File: src/rtl/stb_seq.sv
// Measurement sequencer for the strobe generator: frequency-detect phase, strobe
// collection with period measurement and inter-strobe timeout supervision.
module stb_seq #(
    parameter int unsigned CNT_W = 16,
    parameter int unsigned TMR_W = 24
) (
    input  logic             clk_i,
    input  logic             arstn_i,
    input  logic             start_i,
    input  logic             abort_i,
    input  logic [CNT_W-1:0] n_stb_i,
    input  logic [TMR_W-1:0] det_cycles_i,
    input  logic [TMR_W-1:0] timeout_i,
    input  logic             stb_i,
    input  logic             gen_err_i,
    output logic             freq_det_o,
    output logic             oe_o,
    output logic             busy_o,
    output logic             done_o,
    output logic             err_o,
    output logic [1:0]       err_code_o,
    output logic [CNT_W-1:0] stb_cnt_o,
    output logic [TMR_W-1:0] period_o
);

    typedef enum logic [1:0] {StIdle, StDet, StRun, StDone} state_e;

    localparam logic [1:0] ErrOk      = 2'd0;
    localparam logic [1:0] ErrTimeout = 2'd1;
    localparam logic [1:0] ErrGen     = 2'd2;
    localparam logic [1:0] ErrBadCfg  = 2'd3;

    state_e           state_q;
    logic [TMR_W-1:0] timer_q;
    logic [TMR_W-1:0] timeout_q;
    logic [CNT_W-1:0] n_stb_q;
    logic             stb_q;

    logic             stb_evt;
    logic [CNT_W-1:0] cnt_inc;
    logic             last_stb;
    logic             timeout_hit;
    logic             fin;
    logic [1:0]       fin_code;

    assign stb_evt     = stb_i & ~stb_q;
    assign cnt_inc     = stb_cnt_o + CNT_W'(1);
    assign last_stb    = stb_evt && (cnt_inc == n_stb_q);
    assign timeout_hit = (timeout_q != '0) && (timer_q == timeout_q) && !stb_evt;

    // Sequence termination decode; abort suppresses any completion in the same cycle.
    always_comb begin
        fin      = 1'b0;
        fin_code = ErrOk;
        if ((state_q == StDet || state_q == StRun) && !abort_i) begin
            if (gen_err_i) begin
                fin      = 1'b1;
                fin_code = ErrGen;
            end else if (state_q == StRun) begin
                if (last_stb) begin
                    fin      = 1'b1;
                    fin_code = ErrOk;
                end else if (timeout_hit) begin
                    fin      = 1'b1;
                    fin_code = ErrTimeout;
                end
            end
        end
    end

    always_ff @(posedge clk_i or negedge arstn_i) begin
        if (!arstn_i) begin
            state_q    <= StIdle;
            timer_q    <= '0;
            timeout_q  <= '0;
            n_stb_q    <= '0;
            stb_q      <= 1'b0;
            freq_det_o <= 1'b0;
            oe_o       <= 1'b0;
            busy_o     <= 1'b0;
            done_o     <= 1'b0;
            err_o      <= 1'b0;
            err_code_o <= ErrOk;
            stb_cnt_o  <= '0;
            period_o   <= '0;
        end else begin
            stb_q  <= stb_i;
            done_o <= 1'b0;
            unique case (state_q)
                StIdle: begin
                    freq_det_o <= 1'b0;
                    oe_o       <= 1'b0;
                    busy_o     <= 1'b0;
                    if (start_i) begin
                        n_stb_q    <= n_stb_i;
                        timeout_q  <= timeout_i;
                        stb_cnt_o  <= '0;
                        period_o   <= '0;
                        err_o      <= 1'b0;
                        err_code_o <= ErrOk;
                        busy_o     <= 1'b1;
                        if (n_stb_i == '0) begin
                            state_q    <= StDone;
                            done_o     <= 1'b1;
                            err_o      <= 1'b1;
                            err_code_o <= ErrBadCfg;
                        end else begin
                            state_q    <= StDet;
                            freq_det_o <= 1'b1;
                            timer_q    <= (det_cycles_i == '0) ? TMR_W'(1) : det_cycles_i;
                        end
                    end
                end
                StDet, StRun: begin
                    if (abort_i) begin
                        state_q    <= StIdle;
                        freq_det_o <= 1'b0;
                        oe_o       <= 1'b0;
                        busy_o     <= 1'b0;
                    end else begin
                        if (state_q == StDet) begin
                            if (timer_q == TMR_W'(1)) begin
                                state_q    <= StRun;
                                freq_det_o <= 1'b0;
                                oe_o       <= 1'b1;
                                timer_q    <= TMR_W'(1);
                            end else begin
                                timer_q <= timer_q - TMR_W'(1);
                            end
                        end else if (!gen_err_i) begin
                            if (stb_evt) begin
                                stb_cnt_o <= cnt_inc;
                                if (stb_cnt_o != '0) period_o <= timer_q;
                                timer_q <= TMR_W'(1);
                            end else if (timer_q != '1) begin
                                timer_q <= timer_q + TMR_W'(1);
                            end
                        end
                        if (fin) begin
                            state_q    <= StDone;
                            done_o     <= 1'b1;
                            freq_det_o <= 1'b0;
                            oe_o       <= 1'b0;
                            err_o      <= (fin_code != ErrOk);
                            err_code_o <= fin_code;
                        end
                    end
                end
                StDone: begin
                    state_q    <= StIdle;
                    busy_o     <= 1'b0;
                    freq_det_o <= 1'b0;
                    oe_o       <= 1'b0;
                end
            endcase
        end
    end

endmodule
File: config.mk
export PLATFORM = asap7
export DESIGN_NAME = stb_seq
export DESIGN_NICKNAME = d
export VERILOG_FILES = /design/src/rtl/stb_seq.sv
export SDC_FILE = /design/constraint.sdc
export NUM_CORES = 1
export LEC_CHECK = 0
export BUFFER_PORTS_ARGS = -buffer_cell BUFx2_ASAP7_75t_R
export CORE_ASPECT_RATIO = 2
export CORE_MARGIN = 2
export CORE_UTILIZATION = 54
export CORNER = BC
export CTS_BUF_LIST = BUFx8_ASAP7_75t_R
export DETAILED_ROUTE_END_ITERATION = 8
export PLACE_DENSITY = 0.8
export SYNTH_ARGS = -nofsm -noshare
export SYNTH_HDL_FRONTEND = slang
export SYNTH_SLANG_ARGS = --single-unit
File: constraint.sdc
# times in ps, capacitances in fF
create_clock -name clk_i -period 320 [get_ports clk_i]
set_clock_uncertainty 20 [all_clocks]
set_input_delay 0 -clock clk_i [delete_from_list [all_inputs] [get_ports clk_i]]
set_output_delay 0 -clock clk_i [all_outputs]
set_load 1 [all_outputs]
=== After elaboration in Yosys (flattened, before gate mapping) ===
Cells that the tools add are included.

* Register bits: 114
* Input bits: 70
* Output and inout bits: 47
* Word-level logic and storage cells: 130

* $add $sub $neg: 3
* Equality and inequality tests: 20
* Muxes and demuxes: 69
* Bitwise gates (word level): 2
* Reduce and logical (&&, ||, !) cells: 23

{| class="wikitable"
|+ Operator list
! kind !! number
|-
| $mux W24 || 15
|-
| $pmux W24 S2 || 2
|-
| $mux W16 || 5
|-
| $pmux W16 S2 || 1
|-
| $mux W1 || 27
|-
| $add A24 B1 Y24 const B || 1
|-
| $eq A24 B1 Y1 const B || 1
|-
| $eq A24 B24 Y1 || 1
|-
| $logic_not A24 Y1 || 1
|-
| $mux W2 || 12
|-
| $ne A24 B24 Y1 const B || 1
|-
| $reduce_bool A24 Y1 || 1
|-
| $sub A24 B1 Y24 const B || 1
|-
| $ne A2 B2 Y1 const B || 9
|-
| $add A16 B1 Y16 const B || 1
|-
| $eq A16 B16 Y1 || 1
|-
| $logic_not A16 Y1 || 1
|-
| $reduce_bool A16 Y1 || 1
|-
| $ne A4 B4 Y1 const B || 3
|-
| $reduce_and A6 Y1 || 2
|-
| $reduce_and A7 Y1 || 1
|-
| $pmux W1 S2 || 3
|-
| $pmux W1 S3 || 2
|-
| $pmux W2 S3 || 1
|-
| 15 further kinds || 23
|}

=== Depth between registers and ports, before layout ===
Gate-level depths: netlist of run 1.

* Word-level depth: 13
* Depth in mapped cells: 11
* Depth with buffers taken out: 8

=== Worst setup path before layout of run 1 ===
OpenSTA, ideal clock, no wires.

* Path kind: flip-flop to flip-flop
* Start: register timer_q[2]
* End: register timer_q[10]
* Library setup time: 14.6 ps
* Arrival: 319.3 ps
* Required time: 285.4 ps
* Slack: -33.9 ps
* Stages on the path, launching flop included: 11
* Buffers on the path: 2
* Clock period less this slack: 353.9 ps
* Path through: DFFASRHQNx1 -> BUFx6f -> OR3x2 -> OR5x2 -> OR4x2 -> OR4x2 -> OR4x2 -> NAND2x1 -> BUFx3 -> OA21x2 -> AO21x2

* Cells in the longest elaborated chain, start to end: 7
* Elaborated cells on any way between the ends: 13
* Classes of those cells: add/sub: 2; eq/ne: 3; mux: 7; reduce/logical: 1

{| class="wikitable"
|+ RTL lines
! item !! RTL line !! RTL
|-
| from (decl) || 34 || <nowiki>logic [TMR_W-1:0] timer_q;</nowiki>
|-
| from (signal assigned) || 110 || <nowiki>timer_q <= (det_cycles_i == '0) ? TMR_W'(1) : det_cycles_i;</nowiki>
|-
| from (signal assigned) || 128 || <nowiki>timer_q <= timer_q - TMR_W'(1);</nowiki>
|-
| from (signal assigned) || 136 || <nowiki>timer_q <= timer_q + TMR_W'(1);</nowiki>
|-
| $add A24 B1 Y24 || 136 ||
|-
| $mux W24 || 135 || <nowiki>end else if (timer_q != '1) begin</nowiki>
|-
| $mux W24 || 131 || <nowiki>if (stb_evt) begin</nowiki>
|-
| $mux W24 || 130 || <nowiki>end else if (!gen_err_i) begin</nowiki>
|-
| $mux W24 || 121 || <nowiki>if (state_q == StDet) begin</nowiki>
|-
| $mux W24 || 115 || <nowiki>if (abort_i) begin</nowiki>
|-
| $pmux W24 S2 || 89 || <nowiki>unique case (state_q)</nowiki>
|}

Several ways; a longest one is shown, not always the timed one. The select of a mux whose other input is x is not followed.
A chain may end at the register's enable or synchronous reset.

=== Worst setup path in the final report of run 1 ===
* Start: register timer_q[0]
* End: register timer_q[3]

The elaborated chain is that of the path after synthesis.

==> impl_metrics.py, run 1 <==
metrics = {
    "finish": {
        "areaGrowthSynthToFinish_pct": 40.9,
        "n_antenna_cell": 0,
        "drive_gt1_share_pct": 50.1,
        "fin_nets": 1417,
        "seq_area_um2": 43.2,
        "fillers": 872,
        "utilization_pct": 77.4,
        "multiInputGateArea_um2": 58.3,
    },
    "synthesis": {
        "ys_types": 41,
        "ys_ff_latch": 114,
        "synth_top_area_share_pct": 39.2,
        "ys_async_sr_fraction_pct": 100,
        "netlist_instances": 798,
        "synth_area_um2": 110,
        "yosysSeqAreaShare_pct": 39.2,
        "synth_flop_cell": "DFFASRHQNx1",
        "ys_warn_count": 1,
        "yosysTopAreaCell": "DFFASRHQNx1",
        "ys_top_cells_by_area": "DFFASRHQNx1 (39%), AO21x1 (6.7%), XNOR2x2 (6.3%), NOR2x1 (5.2%), BUFx2 (4.1%)",
        "syn_area_per_cell_um2": 0.138,
        "synthTopCellsByCount": "DFFASRHQNx1 (114), INVx1 (89), AO21x1 (84)",
        "synth_most_common_cell": "DFFASRHQNx1",
    },
    "clock_network": {
        "cts_sinks": 114,
        "cts_buffers": 17,
        "clock_latency_ps": 49,
        "clkTransAtPathRegs_ps": 11,
        "cts_tree": "built",
        "root_buffer": "BUFx8",
        "htree_num_levels": 4,
        "cts_max_path_buffers": 2,
    },
    "global_routing": {
        "grt.overflow.total": 0,
        "grt_pass1_wl_um": 5220,
        "grt_max_degree": 46,
        "grt_pass1_vias": 9807,
        "grt.total_usage_pct": 12.2,
    },
    "setup_path": {
        "cpMostUsedCell": "OR4x2",
        "required_ps": 333,
        "endpoint_kind": "register",
        "critPathLaunchType": "register",
        "slowest_delay_ps": 43,
        "critPathKind": "reg -> reg",
        "arrival_ps": 329,
        "crit_slowest_cell": "DFFASRHQNx1",
        "crit_chain": "OR3x2 > OR5x2 > OR4x2 > OR4x2 > OR4x2 > NAND2x2 > BUFx6f > AO21x1 > AO32x1",
        "crit_fanout": 8,
    },
    "worst_hold_path": {
        "holdCritPathClass": "in -> async",
    },
    "route": {
        "drcViolationCount": 0,
        "wirelength_um": 3650,
        "post_drt_via_cell_ratio": 7.10,
        "firstDrtPassIters": 4,
        "antenna_left": 0,
        "drtIter0Drc": 304,
        "wire_per_inst_um": 2.42,
        "vias": 10700,
    },
    "place": {
        "dpl.hpwl_um": 2370,
        "port_buffers": 116,
        "gp_congestion": 0.664,
    },
    "die": {
        "initial_core_util_pct": 55.0,
        "dieWidth_um": 14.1,
        "die_area_um2": 341,
        "chipHeight_um": 24.2,
        "ioPinCount": 117,
        "core_area_um2": 201,
        "row_count": 74,
    },
    "sta": {
        "hold-worst-slack_ps": -2.87,
        "hold_viol_final": 2,
        "rsz0062_at_grt": "yes",
        "worst-slew-pin-transition_ps": 172,
        "fin_crit_ps": 317,
        "maxSlewViolCount": 0,
        "worst_slew_margin_rel_pct": 46.4,
        "fmax_mhz": 3160,
        "min_period_over_period_pct": 98.9,
        "setup_viol": 0,
        "setup-tns-final_ps": 0,
    },
    "power_and_ir_drop": {
        "leakage_nw": 83.0,
        "ir_worst_vdd_mv": 8.71,
        "p_per_area_nw_per_um2": 24600,
    },
    "status": {
        "status": "finished, violations left",
        "violations": "hold timing",
    },
    "flow_run": {
        "drv_cap": 0,
    },
}
-- final cells by class --
class | count | share of cell area [%]
inverter | 89 | 2.51
tap | 148 | 2.78
timing repair buffer | 483 | 23.5
tie | 114 | 3.21
sequential | 114 | 27.8
multi-input combinational | 528 | 37.5
clock buffer | 19 | 2.14
clock inverter | 12 | 0.525
-- cell families (layout without fill, tap and decap cells) --
| group | Yosys count | count (layout) | synth area share (%) |
|---|---|---|---|
| compound gates | 237 | 237 | 23.8 |
| other cells | 1 | 114 | 0.0397 |
| flops | 114 | 114 | 39.2 |
| buf+inv | 156 | 603 | 8.18 |
| xor+xnor | 62 | 62 | 9.02 |
| simple gates | 228 | 229 | 19.7 |
-- stage by stage --
step | power [W] | instances | cell area [um2] | hold WS, ps | setup slack (ps)
3_5_place_dp | 0.00299 | 1173 | 129 | -16.1 | -8.00
4_1_cts | 0.00372 | 1451 | 151 | -20.4 | 1.38
5_1_grt | 0.00390 | 1507 | 155 | 1.34 | -1.28
6_report | 0.00382 | 1507 | 155 | -2.87 | 3.41
2_1_floorplan | 0.00269 | 911 | 115 | -36.9 | -24.7
3_3_place_gp | 0.00297 | 1173 | 129 | -16.5 | -5.56
-- metal layers --
layer	vias up	track usage, %	wire length, um
M3	1050	28.5	2010
M7	-	0.475	13
M4	233	3.68	443
M5	10	5.45	292
M2	5596	20.4	887
M6	6	0.0367	2
M1	3807	-	-
-- registers in the layout, indices dropped and copies added, names as in the netlist, 2 cells and up --
name / count
timeout_q: 24
n_stb_q: 16
period_o: 24
timer_q: 24
state_q: 2
err_code_o: 2
stb_cnt_o: 16
-- power by group --
| part | internal [W] | switching, W | total (W) |
|---|---|---|---|
| registers | 0.000733 | 0.000210 | 0.000942 |
| clock network | 0.000282 | 0.000227 | 0.000509 |
| logic | 0.00127 | 0.00110 | 0.00237 |
-- repair_timing --
action	in CTS	in global routing
hold endpoints to repair	121	33
endpoints found under the setup margin	21	16
resized for setup	1	4
hold buffers	243	53
gates cloned	1	1
setup buffers	3	2
pin swaps	1	6
-- placed cells by master, fill, tap and decap left out, types with 4 or more instances in the layout --
cell,synthesis,routed
AO21x1,84,84
BUFx8,0,19
OR3x1,18,17
INVx1,89,91
AO32x1,28,28
BUFx6f,3,6
OAI22x1,26,26
NOR2x1,65,65
AND2x2,16,16
TIEHIx1,1,114
BUFx2,62,413
XNOR2x2,43,43
AO21x2,16,16
OA211x2,21,21
OR5x1,11,11
AO22x1,5,5
DFFASRHQNx1,114,114
XOR2x2,19,19
AND3x1,20,19
OR4x1,20,18
INVx3,0,4
AND4x1,14,14
OR2x2,17,17
NAND2x1,21,20
AO221x1,13,13
OR4x2,4,6
AND5x1,13,13
OAI21x1,17,17
OA21x2,18,18
BUFx3,2,64
-- worst max-delay path, delay by kind of cell, from the launching register on --
kind,cells,cell delay (ps)
simple gates,6,186
compound gates,2,29
flops,1,43
buf+inv,1,18
-- path summary, 6_finish.rpt --
check | from | to | slack [ps] | depth (start not counted)
max in group asynchronous | arstn_i | period_o[2]$_DFFE_PN0P_ | 236 | 5
hold reg to reg | period_o[4]$_DFFE_PN0P_ | period_o[4]$_DFFE_PN0P_ | 19 | 1
setup / recovery | timer_q[0]$_DFFE_PN0P_ | timer_q[3]$_DFFE_PN0P_ | 3 | 9
min in group clk_i | det_cycles_i[13] | timer_q[13]$_DFFE_PN0P_ | 3 | 6
setup reg to reg | timer_q[0]$_DFFE_PN0P_ | timer_q[3]$_DFFE_PN0P_ | 3 | 9
hold / removal | arstn_i | period_o[17]$_DFFE_PN0P_ | -3 | 5
No activity file was read; power rests on OpenSTA's default activity.
==> inputs of run 2 (changes only) <==
Settings changed: CORE_MARGIN 2 to unset, MAX_ROUTING_LAYER set to M5.
==> impl_metrics.py, run 2 (same netlist as run 1, synthesis figures left out) <==
metrics = {
    "status": {
        "status": "finished, violations left",
        "violations": "hold timing",
    },
    "route": {
        "vias": 10800,
        "wire_per_inst_um": 2.36,
        "drtIter0Drc": 342,
        "post_drt_via_cell_ratio": 7.20,
        "wirelength_um": 3530,
        "drcViolationCount": 0,
        "antenna_left": 0,
        "firstDrtPassIters": 4,
    },
    "finish": {
        "layout_common_cells": "BUFx2 (413), DFFASRHQNx1 (114), TIEHIx1 (114)",
        "fillers": 881,
        "fin_nets": 1409,
        "n_antenna_cell": 0,
        "reg.largest.list": "period_o x24, timeout_q x24, timer_q x24",
        "areaGrowthSynthToFinish_pct": 40.2,
        "layout_commonest_cell": "BUFx2",
        "drive_gt1_share_pct": 49.8,
    },
    "power_and_ir_drop": {
        "leakage_nw": 82.0,
        "switching_power_w": 0.00155,
        "p_int_w": 0.00225,
        "ir_worst_vdd_mv": 8.36,
        "pwr-share-comb_pct": 61.7,
        "pwr-share-clk_pct": 13.4,
        "switching_share_pct": 40.8,
        "p_seq_share_pct": 24.9,
        "p_total_w": 0.00380,
        "p_per_area_nw_per_um2": 24600,
    },
    "clock_network": {
        "htree_num_levels": 4,
        "cts_sinks": 114,
        "cts_tree": "built",
        "clock_latency_ps": 50,
        "cts_max_path_buffers": 2,
        "cts_buffers": 17,
        "clkTransAtPathRegs_ps": 11,
        "root_buffer": "BUFx8",
    },
    "worst_hold_path": {
        "holdCritPathClass": "in -> async",
    },
    "setup_path": {
        "worst-r2r-cell-count": 9,
        "crit_fanout": 6,
        "r2r_setup_slack_ps": 3,
        "worstReg2RegStart": "timer_q[0]$_DFFE_PN0P_",
        "critPathKind": "reg -> reg",
        "required_ps": 334,
        "endpoint_kind": "register",
        "cp-startpoint": "timer_q[0]$_DFFE_PN0P_",
        "critPathLaunchType": "register",
        "r2r_end": "timer_q[13]$_DFFE_PN0P_",
        "arrival_ps": 331,
        "crit_end": "timer_q[13]$_DFFE_PN0P_",
    },
    "place": {
        "gp_congestion": 0.740,
        "dpl.hpwl_um": 2250,
        "port_buffers": 116,
    },
    "sta": {
        "min_period_over_period_pct": 99.1,
        "hold_viol_final": 1,
        "worst_slew_margin_rel_pct": 61.2,
        "fmax_mhz": 3150,
        "worst-slew-pin-transition_ps": 124,
        "fin_crit_ps": 317,
        "setup_viol": 0,
        "setup-tns-final_ps": 0,
        "hold-worst-slack_ps": -0.469,
        "maxSlewViolCount": 0,
    },
    "die": {
        "initial_core_util_pct": 55.0,
        "ioPinCount": 117,
        "chipHeight_um": 22.2,
        "die_area_um2": 269,
        "dieWidth_um": 12.1,
        "row_count": 74,
        "core_area_um2": 201,
    },
    "global_routing": {
        "grt_max_degree": 50,
        "grt_pass1_wl_um": 5000,
        "grt.total_usage_pct": 19.6,
        "grt.overflow.total": 0,
        "grt_pass1_vias": 9825,
    },
    "flow_run": {
        "drv_cap": 0,
    },
}
==> run 2: cell types whose count changed in the layout (fill, tap and decap cells not counted), sizes merged <==
cell,delta
BUF,-9
INV,+3
AND2,-1
==> run 2: layout make-up <==
class | instances | area, um2 | area share, %
Clock buffer | 17 | 2.97 | 1.92
Clock inverter | 15 | 1.15 | 0.745
Inverter | 89 | 3.89 | 2.52
Multi-Input combinational cell | 527 | 58.1 | 37.6
Sequential cell | 114 | 43.2 | 28.0
Tap cell | 148 | 4.32 | 2.79
Tie cell | 114 | 4.99 | 3.23
Timing Repair Buffer | 476 | 35.9 | 23.3
==> run 2: what timing repair did <==
item / 4_1_cts / 5_1_grt
resized for setup: 0 / 3
hold buffers: 241 / 56
setup buffers: 0 / 2
hold endpoints to repair: 148 / 35
setup endpoints to repair: 0 / 7
==> run 2: power by group through the flow <==
| stage | registers [W] | clock network, W | logic (W) |
|---|---|---|---|
| final | 0.000947 | 0.000508 | 0.00234 |
| after global routing | 0.000956 | 0.000523 | 0.00239 |
| after CTS | 0.000938 | 0.000502 | 0.00224 |
| after detailed placement | 0.000947 | 0 | 0.00204 |
| after global placement | 0.000946 | 0 | 0.00202 |
| after floorplan | 0.000878 | 0 | 0.00182 |
==> run 2: through the flow <==
step,instances,utilization [%],cell area [um2],worst slack (ps)
final,1500,77.0,155,3.00
after global routing,1500,77.0,155,-0.146
after CTS,1442,74.8,150,3.13
after detailed placement,1169,64.0,129,4.75
after global placement,1169,64.0,129,7.93
after floorplan,911,-,115,-24.7
==> run 2: worst min path at each step <==
stage               startpoint  depth (start not counted)                         to
floorplan              arstn_i                          0         busy_o$_DFFE_PN0P_
global placement         stb_i                          1            stb_q$_DFF_PN0_
detailed placement       stb_i                          1            stb_q$_DFF_PN0_
CTS                 n_stb_i[8]                          5     n_stb_q[8]$_DFFE_PN0P_
global route         gen_err_i                          5  err_code_o[1]$_DFFE_PN0P_
finish                 arstn_i                          6   stb_cnt_o[9]$_DFFE_PN0P_
==> run 2: routing by layer <==
metal / wire [um] / global-route usage, % / up-vias
M6: 0 / - / 0
M1: - / - / 3791
M2: 898 / 24.7 / 5714
M3: 1990 / 36.0 / 1087
M7: 0 / - / -
M4: 380 / 3.45 / 212
M5: 259 / 8.38 / 0
==> run 2: critical path, stage by stage, from the launching register on <==
cell         delay (ps)
DFFASRHQNx1          43
OR3x2                27
OR5x2                34
OR4x2                33
OR4x2                33
OR4x2                40
NAND2x2              18
BUFx3                21
AO21x1               12
AO32x1               18
==> inputs of run 3 (changes only) <==
Settings changed: ABC_AREA set to 1, CORE_UTILIZATION 54 to 55, PLACE_DENSITY 0.8 to 0.81.
==> impl_metrics.py, run 3 <==
metrics = {
    "clock_network": {
        "cts_max_path_buffers": 2,
        "clock_latency_ps": 51,
        "root_buffer": "BUFx8",
        "cts_buffers": 17,
        "cts_sinks": 114,
        "htree_num_levels": 4,
        "clkTransAtPathRegs_ps": 11,
        "cts_tree": "built",
    },
    "route": {
        "vias": 11300,
        "drtIter0Drc": 250,
        "wire_per_inst_um": 2.26,
        "antenna_left": 0,
        "wirelength_um": 3750,
        "post_drt_via_cell_ratio": 6.80,
        "firstDrtPassIters": 4,
        "drcViolationCount": 0,
    },
    "synthesis": {
        "yosysSeqAreaShare_pct": 37.1,
        "netlist_instances": 888,
        "ys_async_sr_fraction_pct": 100,
        "syn_area_per_cell_um2": 0.131,
        "synth_most_common_cell": "INVx1",
        "synth_flop_cell": "DFFASRHQNx1",
        "synth_area_um2": 116,
        "ys_top_cells_by_area": "DFFASRHQNx1 (37%), NOR2x1 (7.7%), NAND2x1 (6.6%), AO21x1 (6.1%), OAI21x1 (5.3%)",
        "synth_top_area_share_pct": 37.1,
        "synthTopCellsByCount": "INVx1 (125), DFFASRHQNx1 (114), NOR2x1 (102)",
        "ys_types": 39,
        "yosysTopAreaCell": "DFFASRHQNx1",
        "ys_warn_count": 1,
        "ys_ff_latch": 114,
    },
    "power_and_ir_drop": {
        "leakage_nw": 90.3,
        "p_per_area_nw_per_um2": 24200,
        "ir_worst_vdd_mv": 7.90,
    },
    "sta": {
        "fmax_mhz": 3100,
        "setup-tns-final_ps": -5.80,
        "worst-slew-pin-transition_ps": 304,
        "rsz0062_at_grt": "yes",
        "maxSlewViolCount": 0,
        "setup_viol": 3,
        "hold_viol_final": 1,
        "fin_crit_ps": 322,
        "min_period_over_period_pct": 101,
        "setup_ws_ps": -2.09,
        "worst_slew_margin_rel_pct": 4.95,
        "hold-worst-slack_ps": -0.398,
    },
    "die": {
        "initial_core_util_pct": 56.3,
        "dieWidth_um": 12.3,
        "die_area_um2": 277,
        "row_count": 75,
        "ioPinCount": 117,
        "chipHeight_um": 22.6,
        "core_area_um2": 207,
    },
    "setup_path": {
        "required_ps": 333,
        "critPathKind": "reg -> reg",
        "crit_fanout": 7,
        "cp-startpoint": "stb_cnt_o[4]$_DFFE_PN0P_",
        "critPathLaunchType": "register",
        "worstReg2RegStart": "stb_cnt_o[4]$_DFFE_PN0P_",
        "arrival_ps": 335,
        "endpoint_kind": "register",
    },
    "place": {
        "port_buffers": 116,
        "gp_congestion": 0.644,
        "dpl.hpwl_um": 2310,
        "place_area_um2": 136,
    },
    "finish": {
        "reg.largest.list": "period_o x24, timeout_q x24, timer_q x24",
        "drive_gt1_share_pct": 44.9,
        "fin_nets": 1570,
        "stdcell_area_um2": 167,
        "layout_common_cells": "BUFx2 (440), INVx1 (128), DFFASRHQNx1 (114), TIEHIx1 (114), NOR2x1 (101)",
        "areaGrowthSynthToFinish_pct": 43.4,
        "n_antenna_cell": 0,
        "layout_commonest_cell": "BUFx2",
    },
    "global_routing": {
        "grtUsagem3_pct": 38.4,
        "use_m4_pct": 3.35,
        "m2_usage_pct": 24.8,
        "top_usage_layer": "M3",
        "grt_pass1_vias": 10300,
        "grt_pass1_wl_um": 5250,
        "grt.total_usage_pct": 20.0,
        "grt.overflow.total": 0,
        "grt_max_degree": 83,
    },
    "status": {
        "status": "finished, violations left",
        "violations": "hold timing, setup timing",
    },
    "flow_run": {
        "drv_cap": 0,
    },
    "worst_hold_path": {
        "holdCritPathClass": "in -> async",
    },
}
## run 3: changes by cell type in the layout (fill, tap and decap cells not counted), sizes merged, moves of 19 or more
cell   delta
XNOR2    -27
NAND2    +74
AO21     -19
BUF      +42
OR3      -21
AOI21    +30
OAI22    -22
INV      +35
OA211    -20
AND2     +22
OAI21    +37
NOR2     +42
## run 3: worst paths after layout
path                       slack [ps]                   endpoint  cells past startpoint
min in group clk_i                  3    timer_q[13]$_DFFE_PN0P_                      9
hold reg to reg                    20     freq_det_o$_DFFE_PN0P_                      1
max in group asynchronous         168   timeout_q[2]$_DFFE_PN0P_                      7
setup / recovery                   -2  err_code_o[0]$_DFFE_PN0P_                     14
hold / removal                   -0.4    period_o[1]$_DFFE_PN0P_                      6
setup reg to reg                   -2  err_code_o[0]$_DFFE_PN0P_                     14
## run 3: cell type report
cell class	instances	area [um2]
flip-flops and latches	114	43.2
multi-input cells	609	65.5
repair buffers	516	39.2
tie cells	114	4.99
fillers	827	39.8
clock buffers	19	3.32
inverters	128	5.69
well taps	150	4.37
clock inverters	11	0.598
## run 3: power breakdown
part           switching (W)  internal [W]
combinational        0.00127       0.00124
clock               0.000220      0.000277
sequential          0.000254      0.000781
total                0.00174       0.00230
## run 3: kinds of logic (layout without fill, tap and decap cells)
| logic type | Yosys count | in the layout | share of synthesized area [%] |
|---|---|---|---|
| AND/OR/NAND/NOR | 326 | 326 | 27.3 |
| AO/OA/AOI/OAI | 232 | 233 | 21.4 |
| buffers and inverters | 165 | 674 | 7.25 |
| flip-flops | 114 | 114 | 37.1 |
| XOR/XNOR | 50 | 50 | 6.90 |
| other | 1 | 114 | 0.0376 |
## run 3: timing repair
item                                    CTS  global route
hold endpoints to repair                189            33
gates resized for setup                   0            17
setup buffers                             0            30
endpoints found under the setup margin    0            45
hold buffers                            263            60
## run 3: stage by stage
step | instances | total power, W | setup slack (ps) | hold slack, ps | util (%)
6_report | 1661 | 0.00404 | -2.09 | -0.398 | 80.7
5_1_grt | 1661 | 0.00413 | -8.60 | 1.06 | 80.7
4_1_cts | 1569 | 0.00382 | 1.41 | -21.5 | 76.7
3_5_place_dp | 1276 | 0.00309 | 6.46 | -16.3 | 65.6
3_3_place_gp | 1276 | 0.00307 | 11.7 | -16.3 | 65.6
2_1_floorplan | 1001 | 0.00273 | 3.96 | -36.9 | -
## run 3: layer usage
metal	routed length (um)	share of wire [%]
M3	2200	59
M7	0	0
M6	0	0
M2	896	24
M4	372	9.9
M5	283	7.5
## run 3: worst max-delay path: stages (launching register included)
cell and delay, ps:
DFFASRHQNx1 44, NOR2x1 22, NAND2x2 24, NOR2x2 28
AOI21x1 19, NOR2x1 18, XOR2x2 29, OAI21x1 9
NOR2x1 9, NAND2x1 9, OAI21x1 12, AOI21x1 20
AOI21x1 20, NAND2x1 9, NAND2x1 10
